**src/rtl/matrix_scan_ctrl.sv**
```systemverilog
// Column-multiplexed scanner for the 4x8 RGB LED matrix: shifts one 24-bit
// column word into the external shift/latch chain, then lights that column.
module matrix_scan_ctrl #(
    parameter int SCLK_DIV     = 4,
    parameter int DWELL_CYCLES = 12500
) (
    input  logic        CLK_50M,
    input  logic        RST,
    input  logic        enable,
    input  logic [23:0] column_0,
    input  logic [23:0] column_1,
    input  logic [23:0] column_2,
    input  logic [23:0] column_3,
    output logic        sr_data,
    output logic        sr_clk,
    output logic        sr_latch,
    output logic [3:0]  col_en,
    output logic        frame_start,
    output logic        busy
);

    localparam int PW = (SCLK_DIV > 1) ? $clog2(SCLK_DIV) : 1;
    localparam int DW = (DWELL_CYCLES > 1) ? $clog2(DWELL_CYCLES) : 1;
    localparam logic [PW-1:0] PHASE_LAST = PW'(SCLK_DIV - 1);
    localparam logic [DW-1:0] DWELL_LAST = DW'(DWELL_CYCLES - 1);
    localparam logic [4:0]    BIT_LAST   = 5'd23;

    typedef enum logic [2:0] {
        IDLE,
        LOAD,
        SHIFT,
        LATCH,
        DISPLAY
    } state_t;

    state_t            state;
    logic [1:0]        col_idx;
    logic [3:0][23:0]  snap;
    logic [23:0]       shreg;
    logic [4:0]        bit_cnt;
    logic [PW-1:0]     phase_cnt;
    logic [DW-1:0]     dwell_cnt;
    logic [23:0]       load_word;

    // Column 0 reads the live inputs because its snapshot is taken on the same edge.
    always_comb begin
        load_word = snap[col_idx];
        if (col_idx == 2'd0) load_word = column_0;
    end

    // NOTE: the snapshot is a handful of flops, not a RAM, so it is safe to clear on reset.
    always_ff @(posedge CLK_50M or posedge RST) begin
        if (RST) begin
            state       <= IDLE;
            col_idx     <= 2'd0;
            snap        <= '0;
            shreg       <= '0;
            bit_cnt     <= '0;
            phase_cnt   <= '0;
            dwell_cnt   <= '0;
            sr_data     <= 1'b0;
            sr_clk      <= 1'b0;
            sr_latch    <= 1'b0;
            col_en      <= 4'b0000;
            frame_start <= 1'b0;
            busy        <= 1'b0;
        end else if (state != IDLE && !enable) begin
            // Dropping enable beats every in-flight transition, including end of dwell.
            state       <= IDLE;
            col_idx     <= 2'd0;
            sr_data     <= 1'b0;
            sr_clk      <= 1'b0;
            sr_latch    <= 1'b0;
            col_en      <= 4'b0000;
            frame_start <= 1'b0;
            busy        <= 1'b0;
        end else begin
            case (state)
                IDLE: begin
                    if (enable) begin
                        state       <= LOAD;
                        frame_start <= 1'b1;
                        busy        <= 1'b1;
                    end
                end

                LOAD: begin
                    frame_start <= 1'b0;
                    if (col_idx == 2'd0) snap <= {column_3, column_2, column_1, column_0};
                    shreg     <= load_word;
                    sr_data   <= load_word[23];
                    sr_clk    <= 1'b0;
                    bit_cnt   <= '0;
                    phase_cnt <= '0;
                    col_en    <= 4'b0000;
                    state     <= SHIFT;
                end

                SHIFT: begin
                    if (phase_cnt == PHASE_LAST) begin
                        phase_cnt <= '0;
                        if (!sr_clk) begin
                            sr_clk <= 1'b1;
                        end else begin
                            sr_clk <= 1'b0;
                            if (bit_cnt == BIT_LAST) begin
                                sr_data  <= 1'b0;
                                sr_latch <= 1'b1;
                                state    <= LATCH;
                            end else begin
                                shreg   <= {shreg[22:0], 1'b0};
                                sr_data <= shreg[22];
                                bit_cnt <= bit_cnt + 5'd1;
                            end
                        end
                    end else begin
                        phase_cnt <= phase_cnt + PW'(1);
                    end
                end

                LATCH: begin
                    if (phase_cnt == PHASE_LAST) begin
                        sr_latch  <= 1'b0;
                        col_en    <= 4'b0001 << col_idx;
                        dwell_cnt <= '0;
                        state     <= DISPLAY;
                    end else begin
                        phase_cnt <= phase_cnt + PW'(1);
                    end
                end

                DISPLAY: begin
                    if (dwell_cnt == DWELL_LAST) begin
                        col_en      <= 4'b0000;
                        col_idx     <= col_idx + 2'd1;
                        frame_start <= (col_idx == 2'd3);
                        state       <= LOAD;
                    end else begin
                        dwell_cnt <= dwell_cnt + DW'(1);
                    end
                end

                default: state <= IDLE;
            endcase
        end
    end

endmodule

```
**config.mk**
```make
export PLATFORM = ihp-sg13g2
export DESIGN_NAME = matrix_scan_ctrl
export DESIGN_NICKNAME = d
export VERILOG_FILES = /design/src/rtl/matrix_scan_ctrl.sv
export SDC_FILE = /design/constraint.sdc
export NUM_CORES = 1
export LEC_CHECK = 0
export ABC_AREA = 1
export BUFFER_PORTS_ARGS = -buffer_cell sg13g2_buf_2
export CAP_MARGIN = 10
export CORE_AREA = 20 20 189 192
export DETAILED_ROUTE_END_ITERATION = 12
export DIE_AREA = 0 0 209 212
export PLACE_DENSITY = 0.6
export SLEW_MARGIN = 15
export SYNTH_ARGS = -nofsm -noshare
export SYNTH_HDL_FRONTEND = slang
export SYNTH_SLANG_ARGS = --single-unit
```
**constraint.sdc**
```tcl
create_clock -name CLK_50M -period 2.85 [get_ports CLK_50M]
set_clock_uncertainty 0.1 [all_clocks]
set_input_delay 0.57 -clock CLK_50M [delete_from_list [all_inputs] [get_ports CLK_50M]]
set_output_delay 0.57 -clock CLK_50M [all_outputs]
set_load 0.02 [all_outputs]
```
# Word-level counts from Yosys, hierarchy flattened
# Cells that the tools add are included.
totals:
  regBits: 154
  latchBits: 0
  ram_bits: 0
  rom_bits: 0
  output_inout_bits: 9
  word_cells: 124
  memories: 0
classes:
  add_sub_neg: 4
  n_mul: 0
  div: 0
  n_lt_le_gt_ge: 1
  eq_ne: 20
  shift: 1
  n_mux: 53
  n_bitwise: 1
  n_reduce_logical: 28
op_table:
  columns: ["operator", "n"]
  rows:
  - ["2-to-1 mux 23 bit", 3]
  - ["binary-select mux 24 bit (select 2 bit)", 1]
  - ["2-to-1 mux 24 bit", 2]
  - ["one-hot mux 23 bit (2 select lines)", 1]
  - ["2-to-1 mux 14 bit", 2]
  - ["one-hot mux 14 bit (2 select lines)", 1]
  - ["2-to-1 mux 3 bit", 7]
  - ["inequality test 3 bit (second input constant)", 6]
  - ["2-to-1 mux 1 bit", 17]
  - ["2-to-1 mux 5 bit", 3]
  - ["one-hot mux 3 bit (5 select lines)", 1]
  - ["AND reduction 3 bit", 5]
  - ["adder 14 x 1 -> 14 bit (second input constant)", 1]
  - ["equality test 14 bit (second input constant)", 1]
  - ["2-to-1 mux 4 bit", 3]
  - ["inequality test 2 bit (second input constant)", 6]
  - ["one-hot mux 4 bit (3 select lines)", 1]
  - ["nonzero test 2 bit", 6]
  - ["nonzero test 3 bit", 4]
  - ["2-to-1 mux 2 bit", 5]
  - ["one-hot mux 5 bit (2 select lines)", 1]
  - ["AND reduction 5 bit", 2]
  - ["nonzero test 4 bit", 2]
  - ["equality test 3 x 2 -> 1 bit (second input constant)", 2]
  - ["other kinds (19)", 25]

# Depth between registers and ports, before layout
# Gate-level depths: netlist (run 1).
logic_depth:
  ltp_word: 6
  ltp_mapped: 11
  mapped_depth_nobuf: 11

# Worst setup path after synthesis (run 1)
# OpenSTA, ideal clock, no wires.
synth_timing:
  kind: "input port to flip-flop"
  startpoint: "in enable"
  endpoint: "reg snap[27] in the netlist's numbering"
  setup_time_ps: 122
  t_arrival_ps: 1302
  required_ps: 2628
  path_slack_ps: 1326
  path_stages: 7
  path_buffers: 3
  cell_sequence: "inv_1 -> nand2_1 -> buf_2 -> nand3_1 -> buf_2 -> buf_2 -> mux2_1"
synth_between:
  elab_chain_cells: 4
synth_rtl:
  columns: ["element", "line_no", "rtl"]
  rows:
  - ["from (decl)", "9", "input logic enable,"]
  - ["zero test 1 bit", "67", "end else if (state != IDLE && !enable) begin"]
  - ["logical AND 1 bit", "67", null]
  - ["NOT 1 bit (no line)", null, null]
  - ["AND reduction 3 bit (no line)", null, null]
  - ["to (signal assigned)", "89", "if (col_idx == 2'd0) snap <= {column_3, column_2, column_1, column_0};"]
  - ["to (decl)", "38", "logic [3:0][23:0] snap;"]
# No other way between the ends.
# A chain may end at the register's enable or synchronous reset.

# Worst setup path after layout (run 1)
layout_timing:
  startpoint: "reg state[2]"
  endpoint: "reg shreg[10]"
layout_between:
  elab_chain_cells: 4
  word_cells_on_any_way: 11
  classes_between: "5 x eq/ne; 1 x mux; 1 x bitwise; 4 x reduce/logical"
layout_rtl:
  columns: ["element", "line_no", "rtl"]
  rows:
  - ["from (decl)", "36", "state_t state;"]
  - ["from (signal assigned)", "54", "state <= IDLE;"]
  - ["from (signal assigned)", "69", "state <= IDLE;"]
  - ["from (signal assigned)", "81", "state <= LOAD;"]
  - ["parallel branches: the longest is 4 deep, another holds AND reduction 5 bit", null, null]
  - ["to (signal assigned)", "90", "shreg <= load_word;"]
  - ["to (signal assigned)", "111", "shreg <= {shreg[22:0], 1'b0};"]
  - ["to (decl)", "39", "logic [23:0] shreg;"]
# Several ways; the timed one is not identified.

==> impl_results.md, run 1 <==
- DP HPWL: 18700 µm
- DRC viols: 0
- Peak Freq: 0.554 GHz
- Post-place setup slack: 822 ps
- Max stage delay on crit path: 210 ps
- Hold Violations, Final: 0
- CTS Hold Bufs: 0
- Layout area overhead: 23.9%
- Grt ovf: 0
- Grt Metal2 use: 17.6%
- Pins Over Slew Limit: 0
- Hold/Removal Path Class: reg2reg
- Run status: complete, but fails checks
- Post-synth cell types: 26
- Slew margin rel.: 81.2%
- Sequential area share after synthesis: 57.1%
- Yosys warning total: 1
- Post-CTS Resized: 0
- Metal4 Use GR: 0%
- Vias: 4984
- Htree depth: 5
- Initial antenna violation count: 0
- ANT nets after route: 0
- Vias in the first global route: 5451
- Longest Clk Path Bufs: 3
- Initial cell density of the core: 39.8%
- Clock-pin transition on the worst setup and hold timing paths: 20 ps
- Avg Inst Size Synth: 18.1 µm²
- Critical path endpoint category: flip-flop
- Minimum clock period: 1810 ps
- Final hold slack: 189 ps
- Fraction of layout cells with a size suffix above 1: 21.6%
- Worst EP arrival: 1960 ps
- GRT Total Usage: 7.29%
- CTS buffer count: 49
- Max FO, Critical Path: 8
- TritonRoute pass-1 iters: 4
- Top-count cell post-synth: dfrbpq_1
- Pleak: 0.982 µW
- Finish-stage setup viols: 0
- CP startpoint kind: flip-flop
- Critical path cell sequence: inv_2, nand2_1, nor2_2, buf_1, buf_1, a21oi_2, buf_2, buf_1, buf_1, o21ai_1, o21ai_1
- Die width: 209 µm
- Top FF cell, synth: dfrbpq_1
- Iter 0 DRT Violations: 187
- PortBufs: 107
- Nets: 906
- Worst setup margin: 1040 ps
- Most frequent CP cell: buf_1
- Die ar.: 44300 µm²
- Worst slew pin tran: 471 ps
- Gate count after technology mapping: 618
- Leading cell types by count after synthesis: 130 x dfrbpq_1, 73 x mux2_1, 69 x o21ai_1
- Clock Tree Root: buf_8
- TritonCTS Sinks: 130
- Tcrit/Tclk final: 63.4%
- Post-Synthesis Cell Area: 11200 µm²
- Setup Buffers After CTS: 0
- Placeable Area: 28000 µm²
- Grt Metal3 use: 12.2%
- Vias per cell: 6.18
- CTS tree: built
- FF+latch count, synth: 130
- Final wirelength: 23900 µm
- Worst Setup Path Type: reg2reg
- Power per cell area: 564 nW/µm²
- Setup TNS: 0 ps
- Failing checks: max-fanout violations
- CP max-delay cell: dfrbpq_1
- Grt peak-use layer: Metal2
- Wire per inst: 29.6 µm
- Worst-Skew Late Latency: 380 ps
- N_diodes: 0
- Mapped Nets: 717
- Number of fill cells: 1596
- GP Congestion: 0.528
- I/O pins: 108
- Die H: 212 µm
- Tap cells: 0
- RSZ-0062 raised after global routing: false
- Area contributors post-synth: dfrbpq_1 57%, mux2_1 12%, o21ai_1 5.6%
- Max-fanout violation count: 1
- Row cnt: 44
- Area fraction of the dominant cell type after synthesis: 57.1%
- Worst vdd ir: 24700 µV
- Max Cap Violations: 0
- Post-synth top area cell: dfrbpq_1
- WP data required: 3010 ps
- Pin count of the biggest net entering global routing: 17
- First-pass GRT wire length: 36900 µm
[critical path: cells and delay by family, from the launching register on]
kind | cells | cell delay, ps
AND/OR/NAND/NOR | 2 | 190
buffers and inverters | 6 | 890
flip-flops | 1 | 210
AO/OA/AOI/OAI | 3 | 290
[layout make-up]
| type | instances | area, µm² | share of cell area (%) |
|---|---|---|---|
| inverter | 69 | 385 | 2.78 |
| clock buffer | 49 | 1500 | 10.9 |
| timing repair buffer | 170 | 1430 | 10.3 |
| clock inverter | 2 | 10.9 | 0.0787 |
| sequential | 130 | 6370 | 46.0 |
| multi-input combinational | 387 | 4140 | 29.9 |
[stage by stage]
stage,utilization [%],power (µW),instance area (µm²),std cells
floorplan,-,5060,11200,618
global placement,44.0,5430,12300,756
detailed placement,44.0,5470,12300,756
CTS,49.4,7830,13800,807
global route,49.4,8150,13800,807
finish,49.4,7800,13800,807
[path summary, 6_finish.rpt]
check                                start    endpoint  slack [ps]  cells after the start
min in group asynchronous              RST  bit_cnt[1]         390                      2
worst min register to register  bit_cnt[1]  bit_cnt[1]         190                      2
worst max-delay path              state[2]   shreg[10]        1040                     11
max in group asynchronous              RST  bit_cnt[4]        1590                      5
worst max register to register    state[2]   shreg[10]        1040                     11
worst min-delay path            bit_cnt[1]  bit_cnt[1]         190                      2
[cells by family (layout without fill, tap and decap cells)]
| logic type | after synthesis | after routing | share of synthesized area, % |
|---|---|---|---|
| and+or+nand+nor | 161 | 161 | 12.0 |
| AOI/OAI and AO/OA | 153 | 153 | 13.2 |
| DFF | 130 | 130 | 57.1 |
| buffers and inverters | 101 | 290 | 5.90 |
| muxes | 73 | 73 | 11.9 |
[cell usage in the layout (no fill, tap or decap), types with 5 or more instances in the layout]
cell and n:
mux2_1 73, inv_1 66, a22oi_1 39, buf_16 16
buf_8 33, buf_1 62, nor2_1 44, a21oi_1 42
o21ai_1 69, nor3_1 8, buf_2 108, nand3_1 26
nand2_1 58, inv_2 5, dfrbpq_1 130
[sequential cells by signal, indices dropped and copies added (netlist names)]
signal / flops
phase_cnt: 2
frame_start: 1
snap: 72
sr_data: 1
busy: 1
bit_cnt: 5
sr_clk: 1
state: 3
sr_latch: 1
col_en: 4
col_idx: 2
dwell_cnt: 14
shreg: 23
[where the power goes]
part | internal, µW | switching, µW | total [µW]
combinational | 762 | 798 | 1560
sequential | 3620 | 268 | 3890
clock | 1660 | 684 | 2350
[routing by layer]
layer   wire length, µm  part of all wire [%]
Metal5                0                     0
Metal4              265                   1.1
Metal3            11200                    47
Metal2            12400                    52
(Power assumes the default switching activity.)
==> run 2, diff against run 1 <==
--- a/config.mk
+++ b/config.mk
@@ -11,7 +11,7 @@
 export CORE_AREA = 20 20 189 192
 export DETAILED_ROUTE_END_ITERATION = 12
 export DIE_AREA = 0 0 209 212
-export PLACE_DENSITY = 0.6
+export PLACE_DENSITY = 0.58
 export SLEW_MARGIN = 15
 export SYNTH_ARGS = -nofsm -noshare
 export SYNTH_HDL_FRONTEND = slang
==> constraint.sdc (replaced) <==
create_clock -name CLK_50M -period 1.7 [get_ports CLK_50M]
set_clock_uncertainty 0.1 [all_clocks]
set_input_delay 0.34 -clock CLK_50M [delete_from_list [all_inputs] [get_ports CLK_50M]]
set_output_delay 0.34 -clock CLK_50M [all_outputs]
set_load 0.02 [all_outputs]
==> run 2 against run 1 <==
  * The flow still finishes with violations (max-fanout violations)
  * Non-clock buffer count grew 23
  * Sequential power grew 68%
  * Critical path depth shrank 2
  * Core utilization grew 1.0 points
  * Register-to-register slack lost 870 ps
  * Clock power grew 66%
  * Largest power group unchanged
==> impl_results.md, run 2 (synthesis gave the netlist of run 1 again) <==
- Worst-Skew Late Latency: 370 ps (about the same)
- Finish-stage setup viols: 0 (unchanged)
- Metal4 Use GR: 0.0907% (+0.091 points)
- Part of the power in registers: 49.2% (-0.7 points)
- Hold Violations, Final: 0 (unchanged)
- Post-DP Area: 12600 µm² (+2.1%)
- Psw: 2980 µW (+70%)
- Run status: complete, but fails checks
- Post-CTS Resized: 0 (unchanged)
- Reg with most FFs: snap
- Commonest non-fill, non-tap cells in the layout: 130 x dfrbpq_1, 120 x buf_2, 73 x mux2_1, 69 x o21ai_1, 66 x inv_1
- Wire per inst: 29.5 µm (-0.48%)
- RR Startpoint: dwell_cnt[2]
- Grt Metal2 use: 17.8% (+0.16 points)
- Post-route cell area: 14100 µm² (+2.1%)
- CP startpoint kind: flip-flop
- Pins Over Slew Limit: 0 (unchanged)
- Clock Tree Root: buf_8
- Hold/Removal Path Class: in2reg
- Die H: 212 µm (unchanged)
- Stages on worst setup path: 9 (-2)
- Worst Setup Path Type: reg2reg
- GRT Total Usage: 7.41% (+0.12 points)
- Grt ovf: 0 (unchanged)
- Post-place setup slack: 112 ps (-710 ps)
- DRC viols: 0 (unchanged)
- CTS buffer count: 49 (unchanged)
- Power per cell area: 940 nW/µm² (+67%)
- Minimum clock period: 1530 ps (-276 ps)
- Total power: 13300 µW (+70%)
- Initial cell density of the core: 39.8% (unchanged)
- Switching share of power: 22.4% (about the same)
- Worst EP arrival: 1670 ps (-290 ps)
- Vias per cell: 6.11 (-1.1%)
- RSZ-0062 raised after global routing: false
- Htree depth: 5 (unchanged)
- ANT nets after route: 0 (unchanged)
- Setup TNS: 0 ps (unchanged)
- Grt Metal3 use: 12.4% (+0.24 points)
- CP max-delay cell: nor3_1
- WP data required: 1840 ps (-1170 ps)
- Initial antenna violation count: 0 (unchanged)
- Pleak: 0.969 µW (-1.3%)
- I/O pins: 108 (unchanged)
- Clock network fraction of total power: 29.4% (-0.7 points)
- Worst setup path endpoint: dwell_cnt[5]
- First-pass GRT wire length: 37400 µm (+1.5%)
- CTS Hold Bufs: 0 (unchanged)
- Most common cell after layout, fill and taps aside: dfrbpq_1
- Placeable Area: 28000 µm² (unchanged)
- Fraction of layout cells with a size suffix above 1: 23.5% (+1.9 points)
- N_diodes: 0 (unchanged)
- Nets: 929 (+2.5%)
- PortBufs: 107 (unchanged)
- Buf+Inv Stages, Crit Path: 3 (-3)
- Vias: 5071 (+1.7%)
- Family with the most delay on the worst path: simple AND/OR/NAND/NOR gates
- Grt peak-use layer: Metal2
- Iter 0 DRT Violations: 212 (+13%)
- Worst vdd ir: 14800 µV (-40%)
- Layout area overhead: 26.6%
- Worst setup margin: 169 ps (-874 ps)
- Max Cap Violations: 0 (unchanged)
- TritonRoute pass-1 iters: 4 (unchanged)
- Pin count of the biggest net entering global routing: 17 (unchanged)
- CTS tree: built
- Row cnt: 44 (unchanged)
- Max stage delay on crit path: 230 ps (+20 ps)
- Clock-pin transition on the worst setup and hold timing paths: 30 ps (about the same)
- FF-to-FF path depth: 9 (-2)
- R2R Setup Slk: 170 ps (-870 ps)
- Max FO, Critical Path: 8 (unchanged)
- Failing checks: max-fanout violations
- Die ar.: 44300 µm² (unchanged)
- CP Launch Point: dwell_cnt[2]
- R2R Path End: dwell_cnt[5]
- P_int: 10300 µW (+70%)
- Tap cells: 0 (unchanged)
- Critical path endpoint category: flip-flop
- Peak Freq: 0.653 GHz (+18%)
- DP HPWL: 19300 µm (+3.0%)
- Max reg flops: 72 (unchanged)
- Die width: 209 µm (unchanged)
- Tcrit/Tclk final: 90.0% (+27 points)
- Critical path cell sequence: inv_1, nand2_1, nor3_1, nand3_1, buf_4, nand3_1, buf_1, o21ai_1, a21oi_1
- Vias in the first global route: 5553 (+1.9%)
- Worst slew pin tran: 260 ps (-211 ps)
- Most frequent CP cell: nand3_1
- Comb pwr share: 21.3% (+1.3 points)
- Slew margin rel.: 89.6% (+8.4 points)
- Max-fanout violation count: 1 (unchanged)
- TritonCTS Sinks: 130 (unchanged)
- GP Congestion: 0.526 (-0.34%)
- Final wirelength: 24400 µm (+2.4%)
- Biggest regs: snap: 72 flops, shreg: 23 flops, dwell_cnt: 14 flops
- Longest Clk Path Bufs: 3 (unchanged)
-- run 2: changes by cell type in the layout (fill, tap and decap cells not counted), sizes merged --
cell | before | now
buf | 219 | 242
-- run 2: power groups by stage --
stage	sequential, µW	clock (µW)	combinational [µW]
final	6540	3910	2830
after global routing	6650	4070	3140
after CTS	6560	3940	2830
after detailed placement	6580	0	2810
after global placement	6550	0	2750
after floorplan	6430	0	2040
-- run 2: area by class of cell --
| cell class | instances | area, µm² |
|---|---|---|
| sequential | 130 | 6370 |
| fill | 1582 | 13900 |
| inverter | 69 | 388 |
| clock inverter | 2 | 10.9 |
| multi-input combinational | 387 | 4140 |
| clock buffer | 49 | 1500 |
| timing repair buffer | 193 | 1720 |
-- run 2: worst min path at each step --
stage	start	to	slack, ps	cells past startpoint
floorplan	bit_cnt[1]	bit_cnt[1]	160	2
detailed placement	bit_cnt[1]	bit_cnt[1]	180	2
global route	column_1[0]	snap[24]	30	2
global placement	bit_cnt[1]	bit_cnt[1]	180	2
CTS	column_3[17]	snap[89]	40	2
finish	column_3[17]	snap[89]	60	2
-- run 2: what timing repair did --
action                                  4_1_cts  5_1_grt
endpoints found under the setup margin        0        4
hold endpoints to repair                      0        0
setup buffers                                 0        4
-- run 2: metrics by stage --
step	utilization, %	hold WS [ps]	std cells
floorplan	-	165	618
global placement	44.9	178	775
detailed placement	44.9	183	775
CTS	50.3	37.7	826
global route	50.4	32.4	830
finish	50.4	62.3	830
-- run 2: metal layers --
metal	routed length, µm	up-vias
Metal1	-	2657
Metal4	367	0
Metal2	12700	2344
Metal3	11300	70
Metal5	0	-
==> run 3, diff against run 2 <==
--- a/config.mk
+++ b/config.mk
@@ -11,7 +11,7 @@
 export CORE_AREA = 20 20 189 192
 export DETAILED_ROUTE_END_ITERATION = 12
 export DIE_AREA = 0 0 209 212
-export PLACE_DENSITY = 0.58
+export PLACE_DENSITY = 0.57
 export SLEW_MARGIN = 15
 export SYNTH_ARGS = -nofsm -noshare
 export SYNTH_HDL_FRONTEND = slang
==> run 3 against run 2 <==
  * The run still ends with max-fanout violations unresolved
  * Hold slack gained 1.3 ps
  * Core utilization grew 0.058 points
  * Combinational power is essentially flat
  * Highest routed layer unchanged
  * Non-clock buffer count grew 1
  * Count of clock-buffer cells in the layout is the same
  * Largest cell class unchanged
  * Global-route usage is essentially flat
  * Critical path type unchanged
==> impl_results.md, run 3 (synthesis gave the netlist of run 1 again) <==
- Critical path endpoint category: flip-flop
- Biggest regs: snap: 72 flops, shreg: 23 flops, dwell_cnt: 14 flops
- Setup TNS: 0 ps (unchanged)
- Final Non-Filler Cells: 831 (+0.12%)
- Clock Tree Root: buf_8
- GRT Total Usage: 7.40% (-0.011 points)
- Max FO, Critical Path: 7 (-1)
- Hold path depth: 2 (unchanged)
- Hold Violations, Final: 0 (unchanged)
- Placed Cells: 780 (+0.65%)
- Vias in the first global route: 5537 (-0.29%)
- Commonest non-fill, non-tap cells in the layout: 130 x dfrbpq_1, 115 x buf_2, 73 x mux2_1, 72 x buf_1, 69 x o21ai_1
- CP startpoint kind: flip-flop
- Number of fill cells: 1591 (+0.57%)
- CP max-delay cell: dfrbpq_1
- ANT nets after route: 0 (unchanged)
- PortBufs: 107 (unchanged)
- Max Cap Violations: 0 (unchanged)
- Post-DP Area: 12600 µm² (+0.38%)
- Die ar.: 44300 µm² (unchanged)
- Failing checks: max-fanout violations
- Finish-stage setup viols: 0 (unchanged)
- Run status: complete, but fails checks
- Hold/Removal Path Class: in2reg
- Final hold slack: 63.7 ps (+1.35 ps)
- Pin count of the biggest net entering global routing: 17 (unchanged)
- Nets: 930 (+0.11%)
- Critical path cell sequence: nor2_2, nand2_2, nand2_1, inv_2, nor2_2, inv_2, a21oi_2, nand2_2, nor3_2, nor2_1, nor3_1
- Worst-Skew Late Latency: 370 ps (about the same)
- Max-fanout violation count: 1 (unchanged)
- Iter 0 DRT Violations: 220 (+3.8%)
- Vias: 5056 (-0.30%)
- WP data required: 1820 ps (-20 ps)
- TritonCTS Sinks: 130 (unchanged)
- Max stage delay on crit path: 210 ps (-20 ps)
- GP Congestion: 0.523 (-0.61%)
- Initial antenna violation count: 0 (unchanged)
- HP Start: column_3[9]
- Vias per cell: 6.08 (-0.42%)
- Final wirelength: 24300 µm (-0.70%)
- Htree depth: 5 (unchanged)
- Minimum clock period: 1510 ps (-17.2 ps)
- Fraction of layout cells with a size suffix above 1: 22.7% (-0.75 points)
- Worst Setup Path Type: reg2reg
- Die width: 209 µm (unchanged)
- Placeable Area: 28000 µm² (unchanged)
- CTS tree: built
- Worst EP arrival: 1640 ps (-30 ps)
- RSZ-0062 raised after global routing: false
- Pleak: 0.968 µW (about the same)
- DRC viols: 0 (unchanged)
- Die H: 212 µm (unchanged)
- FF-to-FF path depth: 11 (+2)
- Max reg flops: 72 (unchanged)
- Row cnt: 44 (unchanged)
- Util after Layout: 50.5% (+0.058 points)
- Most common cell after layout, fill and taps aside: dfrbpq_1
- Pins Over Slew Limit: 0 (unchanged)
- CTS buffer count: 49 (unchanged)
- Post-route cell area: 14100 µm² (+0.12%)
- Tcrit/Tclk final: 89.0% (-1.0 points)
- Slew margin rel.: 87.9% (-1.8 points)
- RR Startpoint: state[1]
- CTS Hold Bufs: 0 (unchanged)
- CP Launch Point: state[1]
- Worst vdd ir: 10100 µV (-31%)
- Peak Freq: 0.661 GHz (+1.1%)
- Worst slew pin tran: 304 ps (+44.3 ps)
- Power per cell area: 941 nW/µm² (about the same)
- N_diodes: 0 (unchanged)
- Initial cell density of the core: 39.8% (unchanged)
- Grt ovf: 0 (unchanged)
- Tap cells: 0 (unchanged)
- Clock-pin transition on the worst setup and hold timing paths: 20 ps (about the same)
- Wire per inst: 29.2 µm (-0.82%)
- Reg with most FFs: snap
- Setup Buffers After CTS: 0 (unchanged)
- I/O pins: 108 (unchanged)
- Layout area overhead: 26.7%
- TritonRoute pass-1 iters: 4 (unchanged)
- DP HPWL: 19300 µm (+0.43%)
- First-pass GRT wire length: 37300 µm (-0.44%)
- Longest Clk Path Bufs: 3 (unchanged)
==> run 3: repair_timing <==
item,in CTS,in global routing
hold endpoints to repair,0,0
gates resized for setup,0,1
endpoints found under the setup margin,0,3
==> run 3: routing by layer <==
layer	routed length, µm	track usage, %	vias to the layer above
Metal1	-	-	2658
Metal2	12200	17.4	2319
Metal3	11700	12.7	79
Metal4	417	0.0604	0
Metal5	0	0	-
==> run 3: layout make-up <==
class / instances / area [µm²] / area share (%)
clock buffers: 49 / 1500 / 10.6
inverters: 69 / 388 / 2.75
flip-flops and latches: 130 / 6370 / 45.0
multi-input cells: 387 / 4140 / 29.3
repair buffers: 194 / 1730 / 12.2
clock inverters: 2 / 10.9 / 0.0770
==> run 3: worst max-delay path, delay by kind of cell (launching register included) <==
family | cells | cell delay (ps)
compound gates | 1 | 170
simple gates | 8 | 760
buf+inv | 2 | 110
flops | 1 | 210
==> run 3: through the flow <==
step                      total power [µW]  setup slack (ps)
after floorplan                       8470               406
after global placement                9350               154
after detailed placement              9420               102
after CTS                            13400               175
after global routing                 13900              34.7
final                                13300               187
==> run 3: report_power, final <==
group / internal (µW) / total [µW] / switching [µW]
sequential: 6070 / 6530 / 460
clock: 2790 / 3910 / 1120
combinational: 1480 / 2860 / 1380
==> run 3: final timing paths <==
kind,endpoint,slack (ps)
max,bit_cnt[4],190
min,snap[81],60
max reg2reg,bit_cnt[4],190
min reg2reg,frame_start,190
max in group asynchronous,snap[84],870
min in group asynchronous,state[2],250
